## config.mk

```make
export PLATFORM = ihp-sg13g2
export DESIGN_NAME = ex_muldiv_flat
export DESIGN_NICKNAME = d
export VERILOG_FILES = /design/src/rtl/ex_muldiv_if.sv /design/src/rtl/ex_muldiv.sv /design/src/flat_wrapper.sv
export SDC_FILE = /design/constraint.sdc
export NUM_CORES = 1
export LEC_CHECK = 0
export ABC_CLOCK_PERIOD_IN_PS = 4700
export BUFFER_PORTS_ARGS = -buffer_cell sg13g2_buf_2
export CORE_ASPECT_RATIO = 1.5
export CORE_MARGIN = 24
export CORE_UTILIZATION = 50
export DETAILED_ROUTE_END_ITERATION = 12
export HOLD_SLACK_MARGIN = 0.08
export PLACE_DENSITY = 0.69
export SETUP_SLACK_MARGIN = 0.5
export SYNTH_ARGS = -nofsm -noshare
export SYNTH_HDL_FRONTEND = slang
export SYNTH_SLANG_ARGS = --single-unit
```

## constraint.sdc

```tcl
create_clock -name CLK -period 4.7 [get_ports CLK]
set_input_delay 1.41 -clock CLK [delete_from_list [all_inputs] [get_ports CLK]]
set_output_delay 1.41 -clock CLK [all_outputs]
set_load 0.03 [all_outputs]
```

## src/rtl/ex_muldiv_if.sv

```systemverilog
// Request/result bundle between the EX-stage pipeline and the mul/div unit.
interface ex_muldiv_if #(
  parameter int WIDTH = 32
);
  logic             start;
  logic [2:0]       op;
  logic [WIDTH-1:0] Rdata1;
  logic [WIDTH-1:0] Rdata2;
  logic             busy;
  logic             done;
  logic [WIDTH-1:0] hi;
  logic [WIDTH-1:0] lo;
  logic             div_zero;

  modport master (
    output start, op, Rdata1, Rdata2,
    input  busy, done, hi, lo, div_zero
  );

  modport slave (
    input  start, op, Rdata1, Rdata2,
    output busy, done, hi, lo, div_zero
  );
endinterface

```

## src/rtl/ex_muldiv.sv

```systemverilog
// Iterative multiply/divide unit with HI/LO registers: shift-add multiply (or a
// single-cycle product when FAST_MUL=1) and restoring divide on operand magnitudes.
module ex_muldiv #(
  parameter int WIDTH    = 32,
  parameter bit FAST_MUL = 1'b0
) (
  input  logic       CLK,
  input  logic       RST,
  ex_muldiv_if.slave bus
);
  localparam int         CNT_W   = $clog2(WIDTH + 1);
  localparam logic [2:0] OP_MTHI = 3'b100;
  localparam logic [2:0] OP_MTLO = 3'b101;

  typedef enum logic [1:0] {IDLE, RUN, FIX} state_t;
  state_t state, state_nx;

  logic                    accept, wr_mthi, wr_mtlo;
  logic                    req_div, req_signed, req_fast;
  logic                    sign_a, sign_b;
  logic [WIDTH-1:0]        mag_a, mag_b;
  logic [CNT_W-1:0]        cnt;
  logic [2*WIDTH-1:0]      acc;
  logic [WIDTH-1:0]        opa, opb, raw_a;
  logic                    is_div, neg_res, neg_rem, dz;
  logic signed [2*WIDTH-1:0] prod_fix;
  logic signed [WIDTH-1:0] quo_fix, rem_fix;
  logic [WIDTH-1:0]        hi_q, lo_q;
  logic                    done_q, dz_q;

  function automatic logic [WIDTH-1:0] cond_neg_w(input logic [WIDTH-1:0] v, input logic n);
    return n ? -v : v;
  endfunction

  function automatic logic [2*WIDTH-1:0] cond_neg_2w(input logic [2*WIDTH-1:0] v, input logic n);
    return n ? -v : v;
  endfunction

  function automatic logic [2*WIDTH-1:0] fast_product(input logic [WIDTH-1:0] a,
                                                      input logic [WIDTH-1:0] b);
    return {{WIDTH{1'b0}}, a} * {{WIDTH{1'b0}}, b};
  endfunction

  // acc = {partial product, remaining multiplier bits}; the carry lands in the top bit.
  function automatic logic [2*WIDTH-1:0] mul_step(input logic [2*WIDTH-1:0] a,
                                                  input logic [WIDTH-1:0]   m);
    logic [WIDTH:0] sum;
    sum = {1'b0, a[2*WIDTH-1:WIDTH]} + (a[0] ? {1'b0, m} : {(WIDTH+1){1'b0}});
    return {sum, a[WIDTH-1:1]};
  endfunction

  // acc = {partial remainder, dividend bits shifting out / quotient bits shifting in}.
  function automatic logic [2*WIDTH-1:0] div_step(input logic [2*WIDTH-1:0] a,
                                                  input logic [WIDTH-1:0]   d);
    logic [WIDTH:0] part, diff;
    part = a[2*WIDTH-1:WIDTH-1];
    diff = part - {1'b0, d};
    if (diff[WIDTH])
      return {part[WIDTH-1:0], a[WIDTH-2:0], 1'b0};
    else
      return {diff[WIDTH-1:0], a[WIDTH-2:0], 1'b1};
  endfunction

  assign req_div    = bus.op[1];
  assign req_signed = ~bus.op[0];
  assign req_fast   = FAST_MUL && !bus.op[1];
  assign sign_a     = req_signed & bus.Rdata1[WIDTH-1];
  assign sign_b     = req_signed & bus.Rdata2[WIDTH-1];
  assign mag_a      = cond_neg_w(bus.Rdata1, sign_a);
  assign mag_b      = cond_neg_w(bus.Rdata2, sign_b);

  assign prod_fix = $signed(cond_neg_2w(acc, neg_res));
  assign quo_fix  = $signed(cond_neg_w(acc[WIDTH-1:0], neg_res));
  assign rem_fix  = $signed(cond_neg_w(acc[2*WIDTH-1:WIDTH], neg_rem));

  // FIX also accepts a new mul/div so back-to-back ops run every WIDTH+1 cycles;
  // MTHI/MTLO only land while idle so they never collide with the FIX write.
  always_comb begin
    state_nx = state;
    accept   = 1'b0;
    wr_mthi  = 1'b0;
    wr_mtlo  = 1'b0;
    case (state)
      IDLE: begin
        if (bus.start) begin
          if (!bus.op[2]) begin
            accept   = 1'b1;
            state_nx = req_fast ? FIX : RUN;
          end else if (bus.op == OP_MTHI) begin
            wr_mthi = 1'b1;
          end else if (bus.op == OP_MTLO) begin
            wr_mtlo = 1'b1;
          end
        end
      end
      RUN: begin
        if (cnt == CNT_W'(WIDTH - 1)) state_nx = FIX;
      end
      FIX: begin
        state_nx = IDLE;
        if (bus.start && !bus.op[2]) begin
          accept   = 1'b1;
          state_nx = req_fast ? FIX : RUN;
        end
      end
      default: state_nx = IDLE;
    endcase
  end

  always_ff @(posedge CLK or negedge RST) begin
    if (!RST) state <= IDLE;
    else      state <= state_nx;
  end

  // ---- operand latch / iteration stage ----
  always_ff @(posedge CLK or negedge RST) begin
    if (!RST) begin
      cnt     <= '0;
      acc     <= '0;
      opa     <= '0;
      opb     <= '0;
      raw_a   <= '0;
      is_div  <= 1'b0;
      neg_res <= 1'b0;
      neg_rem <= 1'b0;
      dz      <= 1'b0;
    end else if (accept) begin
      cnt     <= '0;
      opa     <= mag_a;
      opb     <= mag_b;
      raw_a   <= bus.Rdata1;
      is_div  <= req_div;
      neg_res <= sign_a ^ sign_b;
      neg_rem <= sign_a;
      dz      <= req_div && (bus.Rdata2 == '0);
      if (req_fast)     acc <= fast_product(mag_a, mag_b);
      else if (req_div) acc <= {{WIDTH{1'b0}}, mag_a};
      else              acc <= {{WIDTH{1'b0}}, mag_b};
    end else if (state == RUN) begin
      cnt <= cnt + CNT_W'(1);
      acc <= is_div ? div_step(acc, opb) : mul_step(acc, opa);
    end
  end

  // ---- sign fix-up / HI-LO write stage ----
  always_ff @(posedge CLK or negedge RST) begin
    if (!RST) begin
      hi_q   <= '0;
      lo_q   <= '0;
      done_q <= 1'b0;
      dz_q   <= 1'b0;
    end else begin
      done_q <= (state == FIX);
      dz_q   <= (state == FIX) && is_div && dz;
      if (state == FIX) begin
        if (!is_div) begin
          {hi_q, lo_q} <= prod_fix;
        end else if (dz) begin
          hi_q <= raw_a;
          lo_q <= '1;
        end else begin
          hi_q <= rem_fix;
          lo_q <= quo_fix;
        end
      end else if (wr_mthi) begin
        hi_q <= bus.Rdata1;
      end else if (wr_mtlo) begin
        lo_q <= bus.Rdata1;
      end
    end
  end

  assign bus.busy     = (state != IDLE);
  assign bus.done     = done_q;
  assign bus.div_zero = dz_q;
  assign bus.hi       = hi_q;
  assign bus.lo       = lo_q;
endmodule

```

## src/flat_wrapper.sv

```systemverilog
// flat-port wrapper written by rule: the top's interface ports become plain ports
module ex_muldiv_flat 
#(
  parameter int WIDTH    = 32,
  parameter bit FAST_MUL = 1'b0
)
  (CLK, RST, bus_start, bus_op, bus_Rdata1, bus_Rdata2, bus_busy, bus_done, bus_hi, bus_lo, bus_div_zero);
  ex_muldiv_if #(.WIDTH(WIDTH)) bus_i ();
  input  logic CLK;
  input  logic RST;
  input wire logic [$bits(bus_i.start)-1:0] bus_start;
  input wire logic [$bits(bus_i.op)-1:0] bus_op;
  input wire logic [$bits(bus_i.Rdata1)-1:0] bus_Rdata1;
  input wire logic [$bits(bus_i.Rdata2)-1:0] bus_Rdata2;
  output wire logic [$bits(bus_i.busy)-1:0] bus_busy;
  output wire logic [$bits(bus_i.done)-1:0] bus_done;
  output wire logic [$bits(bus_i.hi)-1:0] bus_hi;
  output wire logic [$bits(bus_i.lo)-1:0] bus_lo;
  output wire logic [$bits(bus_i.div_zero)-1:0] bus_div_zero;
  assign bus_i.start = bus_start;
  assign bus_i.op = bus_op;
  assign bus_i.Rdata1 = bus_Rdata1;
  assign bus_i.Rdata2 = bus_Rdata2;
  assign bus_busy = bus_i.busy;
  assign bus_done = bus_i.done;
  assign bus_hi = bus_i.hi;
  assign bus_lo = bus_i.lo;
  assign bus_div_zero = bus_i.div_zero;
  ex_muldiv #(.WIDTH(WIDTH), .FAST_MUL(FAST_MUL)) u_core (.CLK(CLK), .RST(RST), .bus(bus_i));
endmodule
```

* Word-level counts from Yosys, hierarchy flattened *
Index checks and enable logic that the tools add are counted.

storage, ports and cells
  flip-flop bits (word level) = 238
  output and inout bits = 67
  logic and storage cells = 88
  bits of input ports = 70

operators by class
  eq/ne operators = 9
  multiplexer cells = 40
  add/subtract/negate cells = 8
  reduce and logical (&&, ||, !) cells = 13
  bitwise operators = 4

operator list
  operator               number
  $mux W32               15
  $mux W64               5
  $neg A32 Y32           4
  $neg A64 Y64           1
  $add A32 B33 Y33       1
  $sub A33 B32 Y33       1
  $logic_not A32 Y1      1
  $mux W1                13
  $mux W6                2
  $reduce_bool A2 Y1     4
  $add A6 B1 Y6 const B  1
  $eq A3 B3 Y1 const B   2
  $eq A6 B5 Y1 const B   1
  $mux W2                3
  $ne A2 B2 Y1 const B   3
  $pmux W2 S3            1
  $logic_and A1 B1 Y1    4
  $reduce_and A3 Y1      1
  $and A1 B1 Y1          2
  $eq A2 B1 Y1 const B   1
  $eq A2 B2 Y1 const B   1
  $logic_not A2 Y1       1
  $ne A2 B1 Y1 const B   1
  $pmux W1 S2            1
  4 further kinds        4

* Longest topological paths before layout *
Gate-level depths: netlist of run 1.

  depth in word-level cells = 9
  depth in mapped cells = 22

* Least setup slack after synthesis of run 1 *
Ideal clock, no wire load.

  path type = input to register
  start = input port bus_Rdata1[1]
  end = register u_core.acc[30]
  library setup time = 0.128 ns
  stages = 18
  slack = 1.164 ns
  arrival = 3.408 ns
  cells stage by stage = buf_4 > nor4_1 > and4_1 > buf_1 > and4_1 > buf_2 > nand4_1 > buf_2 > nor4_1 > and2_1 > and3_1 > nand2b_1 > nor2_1 > nand2_1 > o21ai_1 > xnor2_1 > a22oi_1 > o21ai_1

between the ends
  longest elaborated chain between the ends = 4

RTL lines
  what                  line                source
  from (decl)           flat_wrapper.sv:13  input wire logic [$bits(bus_i.Rdata1)-1:0] bus_Rdata1;
  $neg A32 Y32          ex_muldiv.sv:32     return n ? -v : v;
  $mux W32              ex_muldiv.sv:32
  $mux W32              ex_muldiv.sv:137    else if (req_div) acc <= {{WIDTH{1'b0}}, mag_a};
  $mux W64              ex_muldiv.sv:127    end else if (accept) begin
  to (signal assigned)  ex_muldiv.sv:136    if (req_fast) acc <= fast_product(mag_a, mag_b);
  to (signal assigned)  ex_muldiv.sv:137
  to (signal assigned)  ex_muldiv.sv:138    else acc <= {{WIDTH{1'b0}}, mag_b};
  to (decl)             ex_muldiv.sv:23     logic [2*WIDTH-1:0] acc;

Every way passes these cells.
A chain may end at the register's enable or synchronous reset.

* Worst setup path in the final report of run 1 *
  start = input port bus_Rdata2[0]
  end = register u_core.acc[31]

between the ends
  longest elaborated chain between the ends = 4

RTL lines
  what          line                source
  from (decl)   flat_wrapper.sv:14  input wire logic [$bits(bus_i.Rdata2)-1:0] bus_Rdata2;
  $neg A32 Y32  ex_muldiv.sv:32
  $mux W32      ex_muldiv.sv:32
  $mux W32      ex_muldiv.sv:137
  $mux W64      ex_muldiv.sv:127

Every way passes these cells.

==> results of run 1 <==
power breakdown:
group	switching [uW]	total (uW)	internal (uW)
Combinational	3350	5650	2300
Clock	653	1940	1280
Sequential	720	4800	4080
Total	4730	12400	7660
placed cells by master (no fill, tap or decap), drive strengths merged, types with 85 or more instances in the layout:
cell type  instances
a21oi            149
xnor2            171
nor2             217
dfrbpq           237
nand2b            85
o21ai            351
a22oi             89
inv               97
nand2            330
buf              448
worst min-delay path, cell delays in order, from the launching register on:
cell	delay (ns)
sg13g2_dfrbpq_1	0.17
sg13g2_nand2_1	0.04
sg13g2_o21ai_1	0.04
synth_stat cells, drive strengths merged (38+ instances only):
master / number
nor2b: 50
nor2: 217
xor2: 78
o21ai: 351
and2: 46
a22oi: 89
nor3: 64
a21oi: 149
buf: 348
or2: 38
inv: 97
xnor2: 171
dfrbpq: 237
nand3: 79
mux2: 63
nand2: 330
nand2b: 85
a221oi: 41
how the worst max path moves through the flow:
stage | start | end | slack, ns
2_1_floorplan | bus_Rdata1[1] | u_core.acc[30] | 1.16
3_3_place_gp | bus_Rdata2[0] | u_core.acc[31] | 0.60
3_5_place_dp | bus_Rdata2[0] | u_core.acc[31] | 0.53
4_1_cts | bus_Rdata2[0] | u_core.acc[31] | 0.82
5_1_grt | bus_Rdata2[0] | u_core.acc[31] | 0.57
6_report | bus_Rdata2[0] | u_core.acc[31] | 0.71
flip-flops by register name, summed over array words and instances, names as in the netlist:
name                 cells
u_core.opa              31
u_core.bus.hi           32
u_core.bus.div_zero      1
u_core.state             2
u_core.neg_res           1
u_core.raw_a            32
u_core.cnt               6
u_core.bus.done          1
u_core.opb              32
u_core.bus.lo           32
u_core.acc              64
u_core.neg_rem           1
u_core.dz                1
u_core.is_div            1
through the flow:
step | worst slack (ns) | utilization, % | hold slack, ns
floorplan | 1.164 | - | 0.2596
global placement | 0.6022 | 51.34 | 0.2691
detailed placement | 0.5267 | 51.34 | 0.2737
CTS | 0.8226 | 54.11 | 0.2800
finish | 0.7140 | 54.11 | 0.2796
global route | 0.5746 | 54.11 | 0.2912
logic make-up after synthesis:
logic type / count (synthesis) / share of synthesized area, %
flops: 237 / 33.70
xor+xnor: 249 / 10.49
mux: 63 / 3.318
compound gates: 658 / 18.73
simple gates: 991 / 24.23
buf+inv: 445 / 9.537
cell type report:
| type | instances | area, um2 | share of cell area, % |
|---|---|---|---|
| Timing Repair Buffer | 406 | 3195 | 8.687 |
| Sequential cell | 237 | 11610 | 31.57 |
| Clock buffer | 42 | 1883 | 5.121 |
| Inverter | 97 | 528.0 | 1.436 |
| Multi-Input combinational cell | 1961 | 19560 | 53.19 |
metal layers:
| layer | vias up | wire [um] | global-route usage [%] |
|---|---|---|---|
| Metal1 | 9176 | - | - |
| Metal2 | 8907 | 41550 | 28.58 |
| Metal3 | 937 | 39930 | 18.88 |
| Metal4 | 9 | 6793 | 0.6006 |
| Metal5 | - | 66 | 0 |
==> flow_metrics.env, run 1 <==
export IMPL_regToRegSetupSlack_ns=1.28
export IMPL_post_layout_total_power_uw=12390
export IMPL_power_per_cell_area_nw_per_um2=336.9
export IMPL_postCtsSetupRepairBufs=0
export IMPL_critical_path_cell_count=14
export IMPL_rr_worst_depth=16
export IMPL_post_synth_inst_count=2643
export IMPL_antenna_diode_count=0
export IMPL_cell_breakdown_of_the_critical_path="buf_2, nor4_2, nand4_1, nor4_2, nand3b_1, nor4_2, nand3b_1, or3_1, nor3_2, nand2b_2, nor3_1, nor2b_1, o21ai_1, a221oi_1"
export IMPL_finClkSkew_ns=0.008109
export IMPL_reg2reg_to="u_core.acc[34]"
export IMPL_antenna_violations_before_repair=0
export IMPL_ant_nets=0
export IMPL_grtUsageTotal_pct=11.77
export IMPL_layout_drive_gt1_share_pct=7.000
export IMPL_area_grow_syn2layout_pct=6.734
export IMPL_setup_viol=0
export IMPL_synthesized_area_um2=34460
export IMPL_worst_ep_arrival_time_ns=4.11
export IMPL_pin_count=137
export IMPL_worst_supply_voltage_drop_on_vdd_v=0.005755
export IMPL_synth_area_leaders="sg13g2_dfrbpq_1 34%, sg13g2_o21ai_1 9.2%, sg13g2_xnor2_1 7.2%"
export IMPL_most_common_flop_cell_mapped_by_yosys="sg13g2_dfrbpq_1"
export IMPL_ctsResizeCount=0
export IMPL_timing_hold_violations_final=0
export IMPL_gr_total_overflow=0
export IMPL_synth_top_cell_area_share_pct=33.70
export IMPL_critical_path_reg2reg_startpoint="u_core.opb[0]"
export IMPL_synth_seq_cells=237
export IMPL_clkLatencyLatePin_ns=0.27
export IMPL_clock_sinks=237
export IMPL_placed_area_um2=34900
export IMPL_fp_dieH_um=369.5
export IMPL_maximum_number_of_pins_on_one_net_before_global_route_repair=9
export IMPL_critPathBufInv=1
export IMPL_tritoncts_num_buffers=39
export IMPL_floorplan_core_area_um2=67970
export IMPL_synth_fp_nets=2713
export IMPL_synthesis_area_per_instance_um2=13.04
export IMPL_nNetsFinal=2812
export IMPL_synth_distinct_cells=34
export IMPL_grt_first_pass_wirelength_mm=132.0
export IMPL_path_delay_family="simple AND/OR/NAND/NOR gates"
export IMPL_cap_violations=0
export IMPL_routed_wire_length_per_instance_um=32.21
export IMPL_cell_count_post_placement=2701
export IMPL_worst_margin_slew_ns=0.5687
export IMPL_drtPass1Iterations=5
export IMPL_timing_hold_worst_endpoint="u_core.raw_a[13]"
export IMPL_timing_max_transition_violations_final=0
export IMPL_min_delay_start="u_core.raw_a[13]"
export IMPL_fanout_violations=0
export IMPL_outcome="finished, final reports clean"
export IMPL_clock_tree_from_tritoncts="built"
export IMPL_route_final_wire_length_mm=88.34
export IMPL_cts_hold_buf=0
export IMPL_cts_buffer_depth=3
export IMPL_post_dp_hpwl_mm=71.62
export IMPL_critPathCaptureType="flop"
export IMPL_cp_required_ns=4.82
export IMPL_hold_path_cell_count=2
export IMPL_layout_worst_path_cycle_share_pct=84.81
export IMPL_clockRootBuffer="sg13g2_buf_16"
export IMPL_timing_hold_worst_class="flop to flop"
export IMPL_ys_warn_count=1
export IMPL_die_area_um2=96940
export IMPL_avgViaCountPerCell=6.937
export IMPL_timing_fmax_mhz=250.9
export IMPL_slew_headroom_pct=77.32
export IMPL_die_width_um=262.4
export IMPL_period_minus_slack_ns=3.986
export IMPL_critical_path_peak_fanout=6
export IMPL_worst_path_largest_cell_delay_ns=0.35
export IMPL_timing_setup_critical_path_class="input port to flop"
export IMPL_timing_critical_path_from_type="input port"
export IMPL_htreeDepth=3
export IMPL_num_tap_cells=0
export IMPL_initial_utilization_pct=50.69
export IMPL_post_synth_top_area_cell="sg13g2_dfrbpq_1"
export IMPL_final_cells=2743
export IMPL_clk_pin_slew_worst_paths_ns=0.02
export IMPL_critical_path_slowest_cell="sg13g2_nand4_1"
export IMPL_drcViolationCount=0
export IMPL_routed_via_count=19029
export IMPL_total_neg_setup_slack_ns=0
export IMPL_num_fill_cells=3885
export IMPL_grt_pass1_vias=17853
export IMPL_post_route_standard_cell_area_excluding_fillers_um2=36780
export IMPL_grt_setup_unrepaired="no"
export IMPL_first_iter_violations=1374
export IMPL_num_rows=84
export IMPL_power_leakage_uw=2.145
export IMPL_input_output_buffers=136
export IMPL_critPathMostFrequentCell="sg13g2_nor4_2"
export IMPL_gpl_final_weighted_congestion=0.5499
export IMPL_yosysSeqAreaShare_pct=33.70
Power figures use the tool's default switching activity.
==> inputs of run 2 (changes only) <==
--- a/config.mk
+++ b/config.mk
@@ -5,14 +5,14 @@
 export SDC_FILE = /design/constraint.sdc
 export NUM_CORES = 1
 export LEC_CHECK = 0
-export ABC_CLOCK_PERIOD_IN_PS = 4700
+export ABC_CLOCK_PERIOD_IN_PS = 3500
 export BUFFER_PORTS_ARGS = -buffer_cell sg13g2_buf_2
 export CORE_ASPECT_RATIO = 1.5
 export CORE_MARGIN = 24
 export CORE_UTILIZATION = 50
 export DETAILED_ROUTE_END_ITERATION = 12
 export HOLD_SLACK_MARGIN = 0.08
-export PLACE_DENSITY = 0.69
+export PLACE_DENSITY = 0.71
 export SETUP_SLACK_MARGIN = 0.5
 export SYNTH_ARGS = -nofsm -noshare
 export SYNTH_HDL_FRONTEND = slang
==> constraint.sdc (replaced) <==
create_clock -name CLK -period 3.5 [get_ports CLK]
set_input_delay 1.05 -clock CLK [delete_from_list [all_inputs] [get_ports CLK]]
set_output_delay 1.05 -clock CLK [all_outputs]
set_load 0.03 [all_outputs]
==> run 2 against run 1 <==
Register-to-register slack worse by 0.62 ns. First-iteration DRC count rose by 3.9%. Routed wire length grew 1.1%. Die area unchanged. Via count up 1.6%. Combinational power is 38% higher. Sequential power up 35%. Clock power rose by 34%. Largest power group unchanged.
==> flow_metrics.env, run 2 (synthesis results as in run 1) <==
export IMPL_mostFrequentLayoutCells="351 x sg13g2_o21ai_1, 326 x sg13g2_nand2_1, 320 x sg13g2_buf_1, 237 x sg13g2_dfrbpq_1, 211 x sg13g2_nor2_1"
export IMPL_grt_pass1_vias=17956
export IMPL_gpl_final_weighted_congestion=0.5400
export IMPL_tritoncts_num_buffers=39
export IMPL_wl_metal3_mm=40.19
export IMPL_clkLatencyLatePin_ns=0.27
export IMPL_cts_buffer_depth=3
export IMPL_outcome="finished, final reports clean"
export IMPL_regToRegSetupSlack_ns=0.66
export IMPL_critical_path_slowest_cell="sg13g2_nor4_2"
export IMPL_antenna_violations_before_repair=1
export IMPL_routed_wire_length_per_instance_um=31.73
export IMPL_layout_setup_ws_ns=0.3806
export IMPL_largest_register_ffs=64
export IMPL_clock_tree_from_tritoncts="built"
export IMPL_timing_hold_violations_final=0
export IMPL_cell_breakdown_of_the_critical_path="buf_16, nor4_2, nand4_1, buf_2, nor4_2, nand3b_1, nor4_2, buf_1, buf_1, buf_1, buf_1, buf_1, buf_1, buf_1, buf_1, buf_1, nand2b_1, nand2_1, xnor2_1, nor2_1, a21oi_1, nand2_1, o21ai_1"
export IMPL_worst_path_largest_cell_delay_ns=0.18
export IMPL_finClkSkew_ns=0.01013
export IMPL_floorplan_core_area_um2=67970
export IMPL_grtUsageTotal_pct=11.77
export IMPL_power_per_cell_area_nw_per_um2=447.2
export IMPL_layout_worst_path_cycle_share_pct=89.12
export IMPL_timing_hold_worst_class="flop to flop"
export IMPL_layout_drive_gt1_share_pct=8.173
export IMPL_area_grow_syn2layout_pct=9.220
export IMPL_routed_via_count=19340
export IMPL_first_iter_violations=1428
export IMPL_layout_cells_most_common="sg13g2_o21ai_1"
export IMPL_drcViolationCount=0
export IMPL_timing_max_transition_violations_final=0
export IMPL_antenna_diode_count=0
export IMPL_critPathMostFrequentCell="sg13g2_buf_1"
export IMPL_setup_viol=0
export IMPL_timing_critical_path_from_type="input port"
export IMPL_clock_sinks=237
export IMPL_total_neg_setup_slack_ns=0
export IMPL_htreeDepth=3
export IMPL_timing_fmax_mhz=320.6
export IMPL_top_register="u_core.acc"
export IMPL_route_final_wire_length_mm=89.30
export IMPL_ant_nets=0
export IMPL_fanout_violations=0
export IMPL_maximum_number_of_pins_on_one_net_before_global_route_repair=9
export IMPL_avgViaCountPerCell=6.873
export IMPL_metal2_length_mm=41.53
export IMPL_fp_dieH_um=369.5
export IMPL_num_rows=84
export IMPL_pin_count=137
export IMPL_dp_worst_setup_slack_ns=0.04990
export IMPL_worst_margin_slew_ns=0.5635
export IMPL_route_metal4_wl_mm=7.474
export IMPL_die_area_um2=96940
export IMPL_initial_utilization_pct=50.69
export IMPL_slew_headroom_pct=77.53
export IMPL_clockRootBuffer="sg13g2_buf_16"
export IMPL_timing_setup_critical_path_class="input port to flop"
export IMPL_critPathCaptureType="flop"
export IMPL_power_leakage_uw=2.088
export IMPL_drtPass1Iterations=7
export IMPL_clk_pin_slew_worst_paths_ns=0.03
export IMPL_nNetsFinal=2883
export IMPL_gr_total_overflow=0
export IMPL_num_tap_cells=0
export IMPL_period_minus_slack_ns=3.119
export IMPL_post_dp_hpwl_mm=71.53
export IMPL_cap_violations=0
export IMPL_cp_required_ns=3.63
export IMPL_critical_path_peak_fanout=2
export IMPL_grt_setup_unrepaired="yes"
export IMPL_worst_supply_voltage_drop_on_vdd_v=0.01313
export IMPL_die_width_um=262.4
export IMPL_grt_first_pass_wirelength_mm=132.0
export IMPL_cts_hold_buf=0
export IMPL_input_output_buffers=136
export IMPL_worst_ep_arrival_time_ns=3.25
-- run 2: cell count changes in the layout (fill, tap and decap cells not counted), moves of 2 or more --
cell / previous run / this run
sg13g2_nand2_2: 0 / 4
sg13g2_buf_1: 269 / 320
sg13g2_nor3_2: 2 / 5
sg13g2_buf_2: 137 / 144
sg13g2_buf_4: 0 / 7
sg13g2_buf_8: 1 / 3
sg13g2_nor3_1: 62 / 59
sg13g2_nor4_2: 5 / 8
sg13g2_nor2_1: 213 / 211
sg13g2_nand2_1: 330 / 326
sg13g2_nor4_1: 17 / 14
sg13g2_nor2_2: 4 / 6
sg13g2_buf_16: 41 / 45
-- run 2: what timing repair did --
| item | CTS | global route |
|---|---|---|
| setup buffers | 14 | 41 |
| resized for setup | 3 | 29 |
| setup endpoints to repair | 36 | 69 |
| pin swaps | 14 | 35 |
| gates cloned | 0 | 0 |
-- run 2: stage by stage --
| step | instances | hold slack [ns] | power [uW] | area, um2 | utilization [%] |
|---|---|---|---|---|---|
| final | 2814 | 0.2866 | 16830 | 37640 | 55.37 |
| after global routing | 2814 | 0.2924 | 17780 | 37640 | 55.37 |
| after CTS | 2773 | 0.2826 | 16650 | 37100 | 54.57 |
| after detailed placement | 2717 | 0.2754 | 14000 | 35100 | 51.63 |
| after global placement | 2717 | 0.2713 | 13770 | 35100 | 51.63 |
| after floorplan | 2643 | 0.2596 | 12040 | 34560 | - |
-- run 2: routing by layer --
layer	up-vias	GRT usage, %	part of all wire [%]
Metal5	-	0	0.12
Metal4	18	0.7684	8.4
Metal3	1032	18.78	45
Metal2	8981	28.53	47
Metal1	9309	-	-
-- run 2: cell type report --
type,count,area (um2)
clock buffers,42,1883
fillers,3895,30340
inverters,97,528.0
multi-input cells,1961,19660
flip-flops and latches,237,11610
repair buffers,477,3959
-- run 2: path summary, 6_finish.rpt --
path                                  from          endpoint  depth (start not counted)
max                          bus_Rdata2[3]    u_core.acc[18]                         23
min                        u_core.raw_a[2]   u_core.raw_a[2]                          2
max reg2reg                  u_core.opb[6]    u_core.acc[58]                         15
min reg2reg                u_core.raw_a[2]   u_core.raw_a[2]                          2
max in group asynchronous              RST  u_core.raw_a[26]                          5
min in group asynchronous              RST    u_core.acc[60]                          2
-- run 2: worst max-delay path: cells and delay by family --
family / cells / cell delay [ns]
AOI/OAI and AO/OA: 2 / 0.14
xor gates and xnor gates: 1 / 0.12
buffers and inverters: 11 / 0.88
and+or+nand+nor: 9 / 1.04
-- run 2: power by group --
group          internal (uW)  total [uW]  switching, uW
registers               5480        6460            982
logic                   3210        7780           4560
clock network           1730        2600            869
total                  10400       16800           6410
==> inputs of run 3 (changes only) <==
--- a/config.mk
+++ b/config.mk
@@ -13,6 +13,7 @@
 export DETAILED_ROUTE_END_ITERATION = 12
 export HOLD_SLACK_MARGIN = 0.08
 export PLACE_DENSITY = 0.71
+export REMOVE_ABC_BUFFERS = 1
 export SETUP_SLACK_MARGIN = 0.5
 export SYNTH_ARGS = -nofsm -noshare
 export SYNTH_HDL_FRONTEND = slang
==> run 3 against run 2 <==
Non-clock buffer count up 6. Largest cell class unchanged. Die area stayed put. Global-route usage rose by 0.17 points. Maximum frequency decreased by 6.2%. Final cell count is 0.21% higher. Sequential cell count stayed put. Via count rose by 0.87%. Design area increased by 0.40%. Worst hold slack worse by 0.0039 ns. Critical endpoint is now u_core.acc[30]. Sequential power hardly changed.
==> flow_metrics.env, run 3 (synthesis results as in run 1) <==
export IMPL_power_switching_fraction_pct=38.00
export IMPL_timing_hold_violations_final=0
export IMPL_mostFrequentLayoutCells="351 x sg13g2_o21ai_1, 327 x sg13g2_nand2_1, 310 x sg13g2_buf_1, 237 x sg13g2_dfrbpq_1, 206 x sg13g2_nor2_1"
export IMPL_timing_fmax_mhz=300.8
export IMPL_top_register="u_core.acc"
export IMPL_route_final_wire_length_mm=91.18
export IMPL_routed_via_count=19508
export IMPL_finClkSkew_ns=0.007048
export IMPL_total_neg_setup_slack_ns=0
export IMPL_htreeDepth=3
export IMPL_drcViolationCount=0
export IMPL_timing_max_transition_violations_final=0
export IMPL_layout_drive_gt1_share_pct=9.184
export IMPL_power_per_cell_area_nw_per_um2=445.0
export IMPL_clock_tree_from_tritoncts="built"
export IMPL_fanout_violations=0
export IMPL_fp_dieH_um=369.5
export IMPL_initial_utilization_pct=50.69
export IMPL_p_switching_uw=6390
export IMPL_power_leakage_uw=2.089
export IMPL_dp_worst_setup_slack_ns=-0.2395
export IMPL_rr_worst_depth=17
export IMPL_layout_setup_ws_ns=0.1759
export IMPL_reg2reg_to="u_core.acc[44]"
export IMPL_cell_count_post_placement=2751
export IMPL_gr_total_overflow=0
export IMPL_layout_worst_path_cycle_share_pct=94.97
export IMPL_critical_path_peak_fanout=2
export IMPL_worst_setup_path_startpoint="bus_Rdata2[1]"
export IMPL_clkPwrFrac_pct=15.6
export IMPL_drtPass1Iterations=5
export IMPL_critPathBufInv=5
export IMPL_grtUsageTotal_pct=11.94
export IMPL_outcome="finished, final reports clean"
export IMPL_grt_setup_unrepaired="yes"
export IMPL_avgViaCountPerCell=6.918
export IMPL_timing_critical_path_from_type="input port"
export IMPL_final_cells=2820
export IMPL_largest_register_ffs=64
export IMPL_worst_supply_voltage_drop_on_vdd_v=0.005963
export IMPL_timing_hold_worst_class="flop to flop"
export IMPL_first_iter_violations=1648
export IMPL_critical_path_cell_count=19
export IMPL_period_minus_slack_ns=3.324
export IMPL_critPathCaptureType="flop"
export IMPL_power_report_internal_total_uw=10420
export IMPL_metal2_length_mm=43.67
export IMPL_worst_path_largest_cell_delay_ns=0.22
export IMPL_pin_count=137
export IMPL_num_rows=84
export IMPL_cap_violations=0
export IMPL_cell_breakdown_of_the_critical_path="buf_16, nor4_2, buf_2, nand4_1, buf_4, nor4_2, nand3b_1, buf_4, nor4_2, nand3b_1, or3_1, nor3_2, nand2b_2, nor3_2, buf_2, nor2_2, xor2_1, a22oi_1, o21ai_1"
export IMPL_slew_headroom_pct=72.70
export IMPL_cts_buffer_depth=3
export IMPL_portion_of_total_power_attributed_to_combinational_logic_pct=46.1
export IMPL_post_dp_hpwl_mm=72.53
export IMPL_worst_ep_arrival_time_ns=3.47
export IMPL_cts_hold_buf=0
export IMPL_setup_worst_path_end="u_core.acc[30]"
export IMPL_nNetsFinal=2889
export IMPL_route_metal4_wl_mm=7.909
export IMPL_area_grow_syn2layout_pct=9.662
export IMPL_ant_nets=0
export IMPL_critical_path_reg2reg_startpoint="u_core.acc[46]"
export IMPL_routed_wire_length_per_instance_um=32.33
export IMPL_timing_setup_critical_path_class="input port to flop"
export IMPL_wl_metal3_mm=39.51
export IMPL_worst_margin_slew_ns=0.6845
export IMPL_critPathMostFrequentCell="sg13g2_nor4_2"
export IMPL_clockRootBuffer="sg13g2_buf_16"
export IMPL_floorplan_core_area_um2=67970
export IMPL_maximum_number_of_pins_on_one_net_before_global_route_repair=9
export IMPL_setup_viol=0
export IMPL_grt_first_pass_wirelength_mm=134.0
export IMPL_sequentialPowerShare_pct=38.3
export IMPL_layout_cells_most_common="sg13g2_o21ai_1"
export IMPL_tritoncts_num_buffers=39
export IMPL_clk_pin_slew_worst_paths_ns=0.03
export IMPL_path_delay_family="simple AND/OR/NAND/NOR gates"
export IMPL_gpl_final_weighted_congestion=0.5387
export IMPL_regToRegSetupSlack_ns=0.66
export IMPL_die_width_um=262.4
export IMPL_die_area_um2=96940
export IMPL_clkLatencyLatePin_ns=0.27
export IMPL_cp_required_ns=3.64
export IMPL_antenna_violations_before_repair=0
export IMPL_antenna_diode_count=0
export IMPL_critical_path_slowest_cell="sg13g2_or3_1"
export IMPL_num_tap_cells=0
export IMPL_input_output_buffers=136
export IMPL_clock_sinks=237
export IMPL_grt_pass1_vias=18078
run 3: worst min-delay path by stage:
stage | from | to | slack (ns) | cells past startpoint
finish | u_core.raw_a[8] | u_core.raw_a[8] | 0.28 | 2
global route | u_core.raw_a[10] | u_core.raw_a[10] | 0.30 | 2
CTS | u_core.raw_a[8] | u_core.raw_a[8] | 0.28 | 2
detailed placement | u_core.raw_a[8] | u_core.raw_a[8] | 0.28 | 2
global placement | u_core.raw_a[25] | u_core.raw_a[25] | 0.27 | 2
floorplan | u_core.cnt[5] | u_core.state[1] | 0.26 | 1
run 3: tightest hold or removal path, cell delays in order (launching register included):
cell,delay (ns)
sg13g2_dfrbpq_1,0.17
sg13g2_nand2_1,0.04
sg13g2_o21ai_1,0.04
run 3: final cells by class:
type	count	area [um2]
fill	3898	30190
timing repair buffer	483	4037
multi-input combinational	1961	19730
inverter	97	528.0
clock buffer	42	1883
sequential	237	11610
run 3: routing by layer:
layer	GRT usage [%]	up-vias	share of wire (%)
Metal5	0	-	0.098
Metal2	29.89	9181	48
Metal1	-	9307	-
Metal4	0.9009	12	8.7
Metal3	18.22	1008	43
run 3: timing repair:
action	4_1_cts	5_1_grt
setup endpoints to repair	72	80
gates resized for setup	20	28
pin swaps	22	31
setup buffers	10	17
run 3: through the flow:
| stage | total power (uW) | utilization (%) | instance area, um2 | hold WS (ns) |
|---|---|---|---|---|
| 2_1_floorplan | 11590 | - | 31700 | 0.2596 |
| 3_3_place_gp | 13690 | 51.99 | 35340 | 0.2716 |
| 3_5_place_dp | 13880 | 51.99 | 35340 | 0.2768 |
| 4_1_cts | 16590 | 55.11 | 37460 | 0.2835 |
| 5_1_grt | 17730 | 55.59 | 37790 | 0.2962 |
| 6_report | 16820 | 55.59 | 37790 | 0.2827 |
run 3: power groups by stage:
stage	logic, uW	registers [uW]	clock network (uW)
after floorplan	4850	6740	0
after global placement	7300	6390	0
after detailed placement	7450	6430	0
after CTS	7560	6420	2610
after global routing	8470	6550	2700
final	7750	6440	2620
